**src/rtl/ej32_pkg.sv**
```systemverilog
// Shared types, opcode constants and opcode-decode helpers for the eJ32 sequencer.
package ej32_pkg;

  typedef enum logic [1:0] {U_AU, U_BR, U_LS} unit_t;
  typedef enum logic [1:0] {IDLE, FETCH, EXEC, HALT} seq_state_t;

  localparam logic [7:0] OP_NOP           = 8'h00;
  localparam logic [7:0] OP_BIPUSH        = 8'h10;
  localparam logic [7:0] OP_SIPUSH        = 8'h11;
  localparam logic [7:0] OP_ILOAD         = 8'h15;
  localparam logic [7:0] OP_ISTORE        = 8'h36;
  localparam logic [7:0] OP_IFEQ          = 8'h99;
  localparam logic [7:0] OP_IF_ACMPNE     = 8'ha6;
  localparam logic [7:0] OP_GOTO          = 8'ha7;
  localparam logic [7:0] OP_JSR           = 8'ha8;
  localparam logic [7:0] OP_RET           = 8'ha9;
  localparam logic [7:0] OP_JRETURN       = 8'hb1;
  localparam logic [7:0] OP_INVOKEVIRTUAL = 8'hb6;
  localparam logic [7:0] OP_DONEXT        = 8'hca;
  localparam logic [7:0] OP_IMPDEP2       = 8'hff;

  function automatic logic is_if_op(input logic [7:0] c);
    return (c >= OP_IFEQ) && (c <= OP_IF_ACMPNE);
  endfunction

  function automatic unit_t op_unit(input logic [7:0] c);
    if (is_if_op(c)) return U_BR;
    case (c)
      OP_GOTO, OP_JSR, OP_RET, OP_JRETURN, OP_INVOKEVIRTUAL, OP_DONEXT: return U_BR;
      OP_ILOAD, OP_ISTORE: return U_LS;
      default: return U_AU;
    endcase
  endfunction

  function automatic logic [2:0] op_bytes(input logic [7:0] c);
    if (is_if_op(c)) return 3'd2;
    case (c)
      OP_BIPUSH, OP_ILOAD, OP_ISTORE, OP_RET, OP_JRETURN: return 3'd1;
      OP_SIPUSH, OP_GOTO, OP_INVOKEVIRTUAL, OP_DONEXT:    return 3'd2;
      OP_JSR:                                             return 3'd3;
      default:                                            return 3'd0;
    endcase
  endfunction

  // Branch-class ops spend one extra settle phase after their operands.
  function automatic logic [2:0] op_len(input logic [7:0] c, input int max_ph);
    logic [3:0] n;
    n = {1'b0, op_bytes(c)} + ((op_unit(c) == U_BR) ? 4'd1 : 4'd1 - 4'd1) + ((op_bytes(c) == 3'd0 && op_unit(c) != U_BR) ? 4'd1 : 4'd0);
    if (op_unit(c) != U_BR && op_bytes(c) != 3'd0) n = {1'b0, op_bytes(c)} + 4'd1;
    if (n > 4'(max_ph)) n = 4'(max_ph);
    return n[2:0];
  endfunction

endpackage

```
**src/rtl/ej32_tos_arb.sv**
```systemverilog
// Priority select (br > ls > au) of the TOS write-back candidates, with collision flag.
module ej32_tos_arb #(
  parameter int DSZ = 32
) (
  input  logic [DSZ-1:0] br_t,
  input  logic           br_t_x,
  input  logic [DSZ-1:0] ls_t,
  input  logic           ls_t_x,
  input  logic [DSZ-1:0] au_t,
  input  logic           au_t_x,
  output logic [DSZ-1:0] t_sel,
  output logic           t_we,
  output logic           t_coll
);

  always_comb begin
    t_sel = au_t;
    if (br_t_x)      t_sel = br_t;
    else if (ls_t_x) t_sel = ls_t;
  end

  assign t_we   = br_t_x | ls_t_x | au_t_x;
  assign t_coll = (br_t_x & ls_t_x) | (br_t_x & au_t_x) | (ls_t_x & au_t_x);

endmodule

```
**src/rtl/ej32_seq.sv**
```systemverilog
// eJ32 instruction sequencer: opcode fetch, phase stepping, unit enables and TOS write-back.
// state | meaning
// IDLE  | waiting for run
// FETCH | reading the opcode byte at p
// EXEC  | stepping phases of the current opcode, one unit enabled
// HALT  | impdep2 seen, held until reset
module ej32_seq
  import ej32_pkg::*;
#(
  parameter int ASZ     = 17,
  parameter int DSZ     = 32,
  parameter int MAX_PH  = 4,
  parameter int RESET_P = 0
) (
  input  logic           clk,
  input  logic           rst,
  input  logic           run,
  input  logic           mem_rdy,
  input  logic [7:0]     ram_d,
  input  logic [ASZ-1:0] br_p,
  input  logic           br_psel,
  input  logic [DSZ-1:0] br_t,
  input  logic [DSZ-1:0] au_t,
  input  logic [DSZ-1:0] ls_t,
  input  logic           br_t_x,
  input  logic           au_t_x,
  input  logic           ls_t_x,
  output logic [7:0]     code,
  output logic [2:0]     phase,
  output logic [ASZ-1:0] p,
  output logic           fetch,
  output logic           br_en,
  output logic           au_en,
  output logic           ls_en,
  output logic [DSZ-1:0] t,
  output logic           halt,
  output logic           err_t
);

  seq_state_t     state, state_nx;
  unit_t          cur_unit;
  logic [2:0]     cur_len;
  logic [2:0]     cur_bytes;
  logic           last_ph;
  logic           arb_en;
  logic [DSZ-1:0] t_sel;
  logic           t_we;
  logic           t_coll;

  assign cur_unit  = op_unit(code);
  assign cur_len   = op_len(code, MAX_PH);
  assign cur_bytes = op_bytes(code);
  assign last_ph   = (phase == cur_len - 3'd1);
  assign arb_en    = (state == EXEC) && mem_rdy;

  ej32_tos_arb #(.DSZ(DSZ)) u_tos_arb (
    .br_t   (br_t),
    .br_t_x (br_t_x),
    .ls_t   (ls_t),
    .ls_t_x (ls_t_x),
    .au_t   (au_t),
    .au_t_x (au_t_x),
    .t_sel  (t_sel),
    .t_we   (t_we),
    .t_coll (t_coll)
  );

  always_ff @(posedge clk or negedge rst) begin
    if (!rst) state <= IDLE;
    else      state <= state_nx;
  end

  always_comb begin
    state_nx = state;
    fetch    = 1'b0;
    br_en    = 1'b0;
    au_en    = 1'b0;
    ls_en    = 1'b0;
    halt     = 1'b0;
    case (state)
      IDLE:  if (run) state_nx = FETCH;
      FETCH: begin
        fetch = 1'b1;
        if (!run)        state_nx = IDLE;
        else if (mem_rdy) state_nx = (ram_d == OP_IMPDEP2) ? HALT : EXEC;
      end
      EXEC: begin
        if (mem_rdy) begin
          case (cur_unit)
            U_BR:    br_en = 1'b1;
            U_LS:    ls_en = 1'b1;
            default: au_en = 1'b1;
          endcase
          if (last_ph) state_nx = FETCH;
        end
      end
      HALT:    halt = 1'b1;
      default: state_nx = IDLE;
    endcase
  end

  always_ff @(posedge clk or negedge rst) begin
    if (!rst) begin
      code  <= OP_NOP;
      phase <= 3'd0;
      p     <= ASZ'(RESET_P);
      t     <= '0;
      err_t <= 1'b0;
    end else begin
      if (state == FETCH && run && mem_rdy) begin
        code  <= ram_d;
        p     <= p + 1'b1;
        phase <= 3'd0;
      end
      if (state == EXEC && mem_rdy) begin
        if (!last_ph) phase <= phase + 3'd1;
        // The settle phase lets the branching unit redirect p.
        if (cur_unit == U_BR && last_ph && br_psel) p <= br_p;
        else if (phase < cur_bytes)                 p <= p + 1'b1;
      end
      if (arb_en && t_we)   t     <= t_sel;
      if (arb_en && t_coll) err_t <= 1'b1;
    end
  end

endmodule

```
**config.mk**
```make
export PLATFORM = ihp-sg13g2
export DESIGN_NAME = ej32_seq
export DESIGN_NICKNAME = d
export VERILOG_FILES = /design/src/rtl/ej32_pkg.sv /design/src/rtl/ej32_tos_arb.sv /design/src/rtl/ej32_seq.sv
export SDC_FILE = /design/constraint.sdc
export NUM_CORES = 1
export LEC_CHECK = 0
export BUFFER_PORTS_ARGS = -buffer_cell sg13g2_buf_2
export CAP_MARGIN = 10
export CORE_ASPECT_RATIO = 1.25
export CORE_UTILIZATION = 30
export DETAILED_ROUTE_END_ITERATION = 6
export PLACE_DENSITY = 0.5
export SYNTH_ARGS = -nofsm -noshare
export SYNTH_HDL_FRONTEND = slang
export SYNTH_HIERARCHICAL = 1
export SYNTH_SLANG_ARGS = --single-unit
export TNS_END_PERCENT = 100
```
**constraint.sdc**
```tcl
create_clock -name clk -period 2.4 [get_ports clk]
set_input_delay 0.24 -clock clk [delete_from_list [all_inputs] [get_ports clk]]
set_output_delay 0.24 -clock clk [all_outputs]
set_load 0.005 [all_outputs]
```
==> results.yml, run 1 <==
routing:
  drt-wirelength-per-cell_um: 30.2
  ant_nets: 0
  drcViolationCount: 0
  drtPass1Iterations: 4
  via_count: 3763
  drt-initial-drc-count: 161
  wl_metal3_um: 8830
  wl_metal4_um: 306
  wl_metal2_um: 10100
  drt-vias-per-instance: 5.89
  wirelength_um: 19300
power:
  power_frac_seq: 0.454
  total_leakage_power_nw: 983
  power.net_switching_mw: 1.34
  powerDensity_nw_per_um2: 528
  p_int_mw: 3.92
  irDropWorstVdd_v: 0.00658
  pwr-share-clk: 0.260
  power_switching_share: 0.254
  combPwrFrac: 0.287
placement:
  place_ws_ps: 358
  dpl.cell_count: 621
  io_buffers: 194
  post_dp_cell_area_um2: 9220
  globalplace.congestion: 0.608
  hpwl_um: 16200
clock_tree:
  clock_sinks: 63
  cts_tree: "built"
  cts_resized: 0
  clkLatencyLatePin_ps: 290
  clkTransAtPathRegs_ps: 30
  clock_tree.htree_level_count: 4
  cts_buffers: 17
  cts_root_buf: "buf_8"
  cts_setup_buffers: 0
  clock_path_buffers: 2
  cts_hold_buf: 0
critical_path:
  crit_family: "compound AO/OA/AOI/OAI gates"
  worstPathArrival_ps: 2230
  path_cells: "buf_1 -> or3_1 -> a21oi_1 -> o21ai_1 -> nand3_1 -> a221oi_1 -> and3_1 -> buf_1 -> nor3_1 -> a221oi_1"
  r2r-start: "code[1]"
  critPathMaxStageDelay_ps: 430
  critPathKind: "reg2reg"
  crit_slowest_cell: "a221oi_1"
  worstSetupEndpointType: "flop"
  cp.depth: 10
  reg2reg_to: "p[0]"
  setup.worst_path.start_class: "flop"
  path_buf_inv: 2
  cp-endpoint: "p[0]"
  cp_max_fo: 8
  required_ps: 2550
  worstRegToRegCells: 10
  startpoint: "code[1]"
  r2r_slack_ps: 320
layout:
  design_area_um2: 9980
  multi_input_area_um2: 3990
  fin_cells: 639
  num-fill-cells: 1573
  areaGrowthSynthToFinish_pct: 31.0
  final_layout_size_suffix_gt1_frac: 0.347
  final_nets: 769
  insertedDiodeCount: 0
  seq_area_um2: 3090
timing:
  finalCriticalPeriod_ps: 2080
  worst_pin_slew_ps: 439
  slew_violations: 0
  whs_ps: 109
  fin_crit_sh: 0.867
  rsz0062_at_grt: "false"
  max-slew-margin-rel: 0.825
  fmax_mhz: 480
  drv_fanout: 1
  hold_viol: 0
  tns_ps: 0
  setup_ws_ps: 319
  clock_skew_ps: 6.26
  finalSetupViolCount: 0
synth:
  synth.distinct_cells: 34
  ys_ff_latch: 63
  syn_area_per_cell_um2: 18.5
  synth_simple_gate_area_share: 0.135
  syn-instance-count: 412
  yosysTopAreaCellShare: 0.405
  synth_fp_nets: 541
  ys_seq_area_frac: 0.405
  synth_comb_area_leader: "multiplexers"
  synth.area.mux_share: 0.254
  synth.most_common_cell: "mux2_1"
  synthXorXnorAreaFrac: 0.0457
  syn-cell-area_um2: 7620
  synth_flop_cell: "dfrbpq_1"
  synth_warnings: 4
  yosys-top-cells-area: "dfrbpq_1, mux2_1, o21ai_1"
  yosys.area.top_type: "dfrbpq_1"
  synth_compound_area_frac: 0.0903
  synth_common_cells: "mux2_1, dfrbpq_1, nor2_1, o21ai_1, nand2_1"
global_route:
  grt_pass1_wl_um: 28500
  grt-ovfl-total: 0
  grt_pass1_vias: 4058
  grt_usage: 0.0677
  antenna_found_initial: 0
  grt_max_degree: 17
floorplan:
  fp-row-count: 46
  design.die.area_um2: 37800
  core_area_um2: 24700
  die_w_um: 178
  die_h_um: 213
  well_tap_count: 0
  initial_utilization: 0.308
  io_pins: 195
flow_run:
  maxCapViolCount: 0
worst_hold_path:
  hold_class: "in2reg"
status:
  violations: "max-fanout violations"
  status: "complete, but fails checks"
-- area by class of cell --
cell class,count,area share
Clock buffer,17,0.0751
Clock inverter,1,0.000546
Multi-Input combinational cell,308,0.400
Sequential cell,63,0.309
Timing Repair Buffer,234,0.206
Inverter,16,0.00873
-- worst min-delay path, delay by kind of cell --
kind            cells  cell delay, ps
compound gates      1              40
simple gates        1              30
buf+inv             1              60
-- layout by cell type (no fill, tap or decap), types with 4 or more instances in the layout --
cell type / synthesis / layout
xor2_1: 11 / 11
xnor2_1: 13 / 13
nor2_1: 23 / 23
mux2_1: 102 / 102
buf_2: 3 / 197
nand2b_1: 12 / 12
a21o_1: 12 / 12
nor3_1: 11 / 11
a22oi_1: 11 / 11
nand4_1: 5 / 5
a21oi_1: 10 / 10
mux2_2: 4 / 4
buf_16: 4 / 16
inv_1: 16 / 17
o21ai_1: 23 / 23
buf_1: 9 / 37
and2_1: 15 / 15
dfrbpq_1: 63 / 63
a221oi_1: 8 / 8
nand3_1: 10 / 10
nand2_1: 21 / 21
-- power groups by stage --
| stage | clock network (mW) | registers [mW] | logic (mW) |
|---|---|---|---|
| CTS | 1.40 | 2.40 | 1.53 |
| detailed placement | 0 | 2.41 | 1.53 |
| floorplan | 0 | 2.33 | 0.905 |
| global placement | 0 | 2.39 | 1.52 |
| finish | 1.37 | 2.39 | 1.51 |
| global route | 1.44 | 2.45 | 1.66 |
-- stage by stage --
step	total power, mW	utilization
global route	5.55	0.404
detailed placement	3.93	0.373
global placement	3.92	0.373
finish	5.26	0.404
floorplan	3.24	-
CTS	5.33	0.404
-- worst min path at each step --
stage	start	endpoint	slack, ps	depth (start not counted)
CTS	br_p[7]	p[7]	90	3
detailed placement	err_t	err_t	270	1
global placement	err_t	err_t	280	1
global route	br_p[5]	p[5]	60	3
finish	br_p[7]	p[7]	110	3
floorplan	err_t	err_t	270	1
-- state kept, by name (all words and copies together) (netlist names) --
register  count
p            17
code          8
phase         3
state         2
t            32
err_t         1
-- routing by layer --
metal / vias to the layer above / part of all wire / GRT usage
Metal5: - / 0.00021 / 0
Metal4: 4 / 0.016 / 0.000828
Metal3: 55 / 0.46 / 0.109
Metal2: 1735 / 0.53 / 0.167
Metal1: 1969 / - / -
-- logic make-up after synthesis --
| kind of cell | Yosys count |
|---|---|
| buffers and inverters | 41 |
| xor gates and xnor gates | 24 |
| and+or+nand+nor | 114 |
| muxes | 106 |
| AOI/OAI and AO/OA | 64 |
| DFF | 63 |
Power figures use the tool's default switching activity.
==> run 2, diff against run 1 <==
--- a/config.mk
+++ b/config.mk
@@ -10,9 +10,8 @@
 export CORE_ASPECT_RATIO = 1.25
 export CORE_UTILIZATION = 30
 export DETAILED_ROUTE_END_ITERATION = 6
-export PLACE_DENSITY = 0.5
+export PLACE_DENSITY = 0.51
 export SYNTH_ARGS = -nofsm -noshare
 export SYNTH_HDL_FRONTEND = slang
-export SYNTH_HIERARCHICAL = 1
 export SYNTH_SLANG_ARGS = --single-unit
 export TNS_END_PERCENT = 100
==> results.yml, run 2 <==
synth:
  yosys.area.top_type: "dfrbpq_1"
  ys_ff_latch: 63
  yosysTopAreaCellShare: 0.435
  yosys-top-cells-area: "dfrbpq_1, a21oi_1, nand2_1"
  synth.distinct_cells: 31
  synth_warnings: 1
  synth.most_common_cell: "nand2_1"
  synth_flop_cell: "dfrbpq_1"
  syn_area_per_cell_um2: 14.1
  syn-cell-area_um2: 7090
  synth_fp_nets: 632
  synth_common_cells: "nand2_1, a21oi_1, dfrbpq_1, o21ai_1, nand2b_1"
  syn-instance-count: 503
  ys_seq_area_frac: 0.435
global_route:
  grt_util_metal3: 0.119
  grt_usage: 0.0757
  grt_use_metal4: 0.000626
  grt_pass1_wl_um: 30100
  grt.busiest_layer: "Metal2"
  grt_max_degree: 17
  grt_pass1_vias: 4356
  antenna_found_initial: 0
  grt-ovfl-total: 0
  grt_use_metal2: 0.190
floorplan:
  die_h_um: 207
  io_pins: 195
  initial_utilization: 0.304
  core_area_um2: 23400
  fp-row-count: 45
  well_tap_count: 0
  design.die.area_um2: 35700
  die_w_um: 173
placement:
  dpl.cell_count: 707
  globalplace.congestion: 0.600
  place_ws_ps: 532
  hpwl_um: 16800
  io_buffers: 194
routing:
  drt-vias-per-instance: 5.72
  drt-wirelength-per-cell_um: 27.7
  drt-initial-drc-count: 186
  via_count: 4148
  wirelength_um: 20100
  drtPass1Iterations: 4
  ant_nets: 0
  drcViolationCount: 0
layout:
  final_layout_size_suffix_gt1_frac: 0.299
  fin_cells: 725
  insertedDiodeCount: 0
  final_common_cell: "buf_2"
  top_register: "t"
  final_cell_mix: "buf_2, nand2_1, a21oi_1"
  fin_util: 0.412
  largest_register_ffs: 32
  biggestRegsByFlops: "t x32, p x17, code x8"
  areaGrowthSynthToFinish_pct: 35.7
  final_nets: 855
clock_tree:
  clock_sinks: 63
  clock_path_buffers: 2
  cts_setup_buffers: 0
  cts_hold_buf: 0
  clkTransAtPathRegs_ps: 30
  cts_root_buf: "buf_8"
  clock_tree.htree_level_count: 4
  cts_buffers: 17
  cts_resized: 0
  cts_tree: "built"
  clkLatencyLatePin_ps: 290
timing:
  hold_viol: 0
  setup_ws_ps: 506
  tns_ps: 0
  rsz0062_at_grt: "false"
  finalCriticalPeriod_ps: 1890
  clock_skew_ps: 2.62
  fin_crit_sh: 0.789
  drv_fanout: 1
  worst_pin_slew_ps: 468
  max-slew-margin-rel: 0.813
  slew_violations: 0
  fmax_mhz: 528
  finalSetupViolCount: 0
critical_path:
  critPathMaxStageDelay_ps: 290
  r2r-start: "code[2]"
  reg2reg_to: "p[0]"
  cp-endpoint: "p[0]"
  setup.worst_path.start_class: "flop"
  required_ps: 2560
  critPathKind: "reg2reg"
  path_cells: "buf_1 -> nor2_1 -> a22oi_1 -> o21ai_1 -> a21o_1 -> nand4_1 -> nor3_2 -> buf_1 -> a22oi_1 -> o21ai_1"
  worstSetupEndpointType: "flop"
  startpoint: "code[2]"
  worstPathArrival_ps: 2050
  cp_max_fo: 8
  worstRegToRegCells: 10
  crit_slowest_cell: "nor3_2"
  r2r_slack_ps: 510
status:
  violations: "max-fanout violations"
  status: "complete, but fails checks"
power:
  total_power_mw: 2.93
  powerDensity_nw_per_um2: 304
  irDropWorstVdd_v: 0.00375
  total_leakage_power_nw: 910
flow_run:
  maxCapViolCount: 0
worst_hold_path:
  min_path_cells: 3
  hold_class: "in2reg"
## run 2: through the flow
stage / cell area [µm²] / hold WS, ps
after floorplan: 7090 / 270
after global placement: 8870 / 273
after detailed placement: 8870 / 277
after CTS: 9620 / 91.3
after global routing: 9620 / 97.2
final: 9620 / 113
## run 2: kinds of logic after synthesis
group	after synthesis	synth area share
AO/OA/AOI/OAI	154	0.207
flip-flops	63	0.435
multiplexers	8	0.0205
buffers and inverters	60	0.0655
XOR/XNOR	7	0.0143
AND/OR/NAND/NOR	211	0.258
## run 2: worst min-delay path by stage
stage | from | endpoint | slack, ps
after floorplan | t[0] | t[0] | 270
after global placement | t[28] | t[28] | 270
after detailed placement | t[29] | t[29] | 280
after CTS | br_p[7] | p[7] | 90
after global routing | br_p[7] | p[7] | 100
final | br_p[7] | p[7] | 110
## run 2: final cells by class
| class | instances | area (µm²) |
|---|---|---|
| clock buffer | 17 | 749 |
| clock inverter | 1 | 5.44 |
| fill | 1499 | 13700 |
| inverter | 18 | 98.0 |
| multi-input combinational | 380 | 3540 |
| sequential | 63 | 3090 |
| timing repair buffer | 246 | 2140 |
## run 2: critical path: cells and delay by family, from the launching register on
family / cells / cell delay, ps
and+or+nand+nor: 3 / 630
AOI/OAI and AO/OA: 5 / 570
DFF: 1 / 200
buffers and inverters: 2 / 370
## run 2: metal layers
layer	vias to the layer above	wire, µm
Metal5	-	0
Metal4	0	356
Metal2	1869	10900
Metal1	2229	-
Metal3	50	8810
## run 2: power breakdown
group | switching [mW] | internal [mW] | total, mW
combinational | 0.0788 | 0.0836 | 0.162
clock | 0.370 | 0.996 | 1.37
sequential | 0 | 1.40 | 1.40
==> run 3, diff against run 2 <==
--- a/config.mk
+++ b/config.mk
@@ -10,7 +10,7 @@
 export CORE_ASPECT_RATIO = 1.25
 export CORE_UTILIZATION = 30
 export DETAILED_ROUTE_END_ITERATION = 6
-export PLACE_DENSITY = 0.51
+export PLACE_DENSITY = 0.53
 export SYNTH_ARGS = -nofsm -noshare
 export SYNTH_HDL_FRONTEND = slang
 export SYNTH_SLANG_ARGS = --single-unit
==> constraint.sdc (replaced) <==
create_clock -name clk -period 1.63 [get_ports clk]
set_input_delay 0.163 -clock clk [delete_from_list [all_inputs] [get_ports clk]]
set_output_delay 0.163 -clock clk [all_outputs]
set_load 0.005 [all_outputs]
==> results.yml, run 3 (synthesis gave the netlist of run 2 again) <==
timing:
  rsz0062_at_grt: "true"
  whs_ps: 32.8
  max-slew-margin-rel: 0.872
  worst_pin_slew_ps: 321
  hold_viol: 0
  fin_crit_sh: 0.959
  drv_fanout: 1
  slew_violations: 0
  setup_ws_ps: 67.4
  finalCriticalPeriod_ps: 1560
  finalSetupViolCount: 0
  fmax_mhz: 640
  tns_ps: 0
  clock_skew_ps: 3.51
routing:
  wl_metal4_um: 475
  wl_metal2_um: 11500
  drt-wirelength-per-cell_um: 27.4
  drcViolationCount: 0
  drtPass1Iterations: 4
  via_count: 4359
  drt-vias-per-instance: 5.77
  wl_metal3_um: 8700
  ant_nets: 0
  wirelength_um: 20700
  drt-initial-drc-count: 234
placement:
  hpwl_um: 17200
  io_buffers: 194
  place_ws_ps: 27.7
  dpl.cell_count: 725
  post_dp_cell_area_um2: 9030
  globalplace.congestion: 0.585
layout:
  fin_util: 0.427
  biggestRegsByFlops: "t x32, p x17, code x8"
  final_cell_mix: "buf_2, nand2_1, a21oi_1"
  final_layout_size_suffix_gt1_frac: 0.323
  final_common_cell: "buf_2"
  num-fill-cells: 1486
  top_register: "t"
  fin_cells: 755
  multi_input_area_um2: 3580
  areaGrowthSynthToFinish_pct: 40.5
  design_area_um2: 9970
  seq_area_um2: 3100
  largest_register_ffs: 32
  insertedDiodeCount: 0
  final_nets: 885
global_route:
  grt_pass1_wl_um: 30400
  grt_pass1_vias: 4338
  grt-ovfl-total: 0
  antenna_found_initial: 0
  grt_max_degree: 17
  grt_usage: 0.0771
floorplan:
  design.die.area_um2: 35700
  die_h_um: 207
  initial_utilization: 0.304
  well_tap_count: 0
  io_pins: 195
  fp-row-count: 45
  die_w_um: 173
  core_area_um2: 23400
critical_path:
  crit_slowest_cell: "dfrbpq_1"
  critPathKind: "reg2reg"
  worstPathArrival_ps: 1730
  path_cells: "nand3b_1 -> nor3_1 -> a21o_1 -> a21oi_1 -> nor4_2 -> buf_1 -> buf_4 -> o21ai_1 -> xor2_1 -> o21ai_1"
  setup.worst_path.start_class: "flop"
  path_buf_inv: 2
  required_ps: 1800
  cp_max_fo: 8
  worstRegToRegCells: 10
  worstSetupEndpointType: "flop"
  critPathMaxStageDelay_ps: 240
  cp.depth: 10
  crit_family: "simple AND/OR/NAND/NOR gates"
  path_common_cell: "o21ai_1"
power:
  irDropWorstVdd_v: 0.0110
  powerDensity_nw_per_um2: 434
  total_power_mw: 4.33
  total_leakage_power_nw: 897
clock_tree:
  clkTransAtPathRegs_ps: 30
  clock_path_buffers: 2
  cts_hold_buf: 0
  cts_root_buf: "buf_8"
  cts_tree: "built"
  clock_sinks: 63
  clkLatencyLatePin_ps: 290
  clock_tree.htree_level_count: 4
  cts_buffers: 17
worst_hold_path:
  hold_class: "in2reg"
  min_path_cells: 3
flow_run:
  maxCapViolCount: 0
status:
  status: "complete, but fails checks"
  violations: "max-fanout violations"
## run 3: cell types whose count changed in the layout (fill, tap and decap cells not counted), sizes merged
cell / delta
buf: +30
## run 3: layer usage
layer | track usage | vias to the layer above | share of wire
Metal4 | 0 | 0 | 0.023
Metal2 | 0.200 | 1992 | 0.56
Metal3 | 0.117 | 86 | 0.42
Metal1 | - | 2281 | -
Metal5 | 0 | - | 0
## run 3: power by group
part | internal (mW) | switching [mW]
Sequential | 2.06 | 0
Clock | 1.47 | 0.559
Combinational | 0.125 | 0.116
Total | 3.65 | 0.675
## run 3: layout make-up
| cell class | instances | share of cell area |
|---|---|---|
| clock buffers | 17 | 0.0752 |
| clock inverters | 1 | 0.000546 |
| multi-input cells | 380 | 0.359 |
| flip-flops and latches | 63 | 0.311 |
| repair buffers | 276 | 0.244 |
| inverters | 18 | 0.0102 |
## run 3: what timing repair did
action	4_1_cts	5_1_grt
gates resized for setup	1	20
endpoints found under the hold margin	0	0
pin swaps	1	7
setup buffers	2	10
setup endpoints to repair	1	22
## run 3: final timing paths
check	start	to	slack, ps
max in group asynchronous	rst	t[24]	1010
hold reg to reg	t[18]	t[18]	280
min in group asynchronous	rst	t[7]	150
setup reg to reg	code[7]	p[8]	70
setup / recovery	code[7]	p[8]	70
hold / removal	br_p[7]	p[7]	30
## run 3: worst min-delay path, cell delays in order
cell	delay (ps)
buf_2	60
nand2_1	30
o21ai_1	40
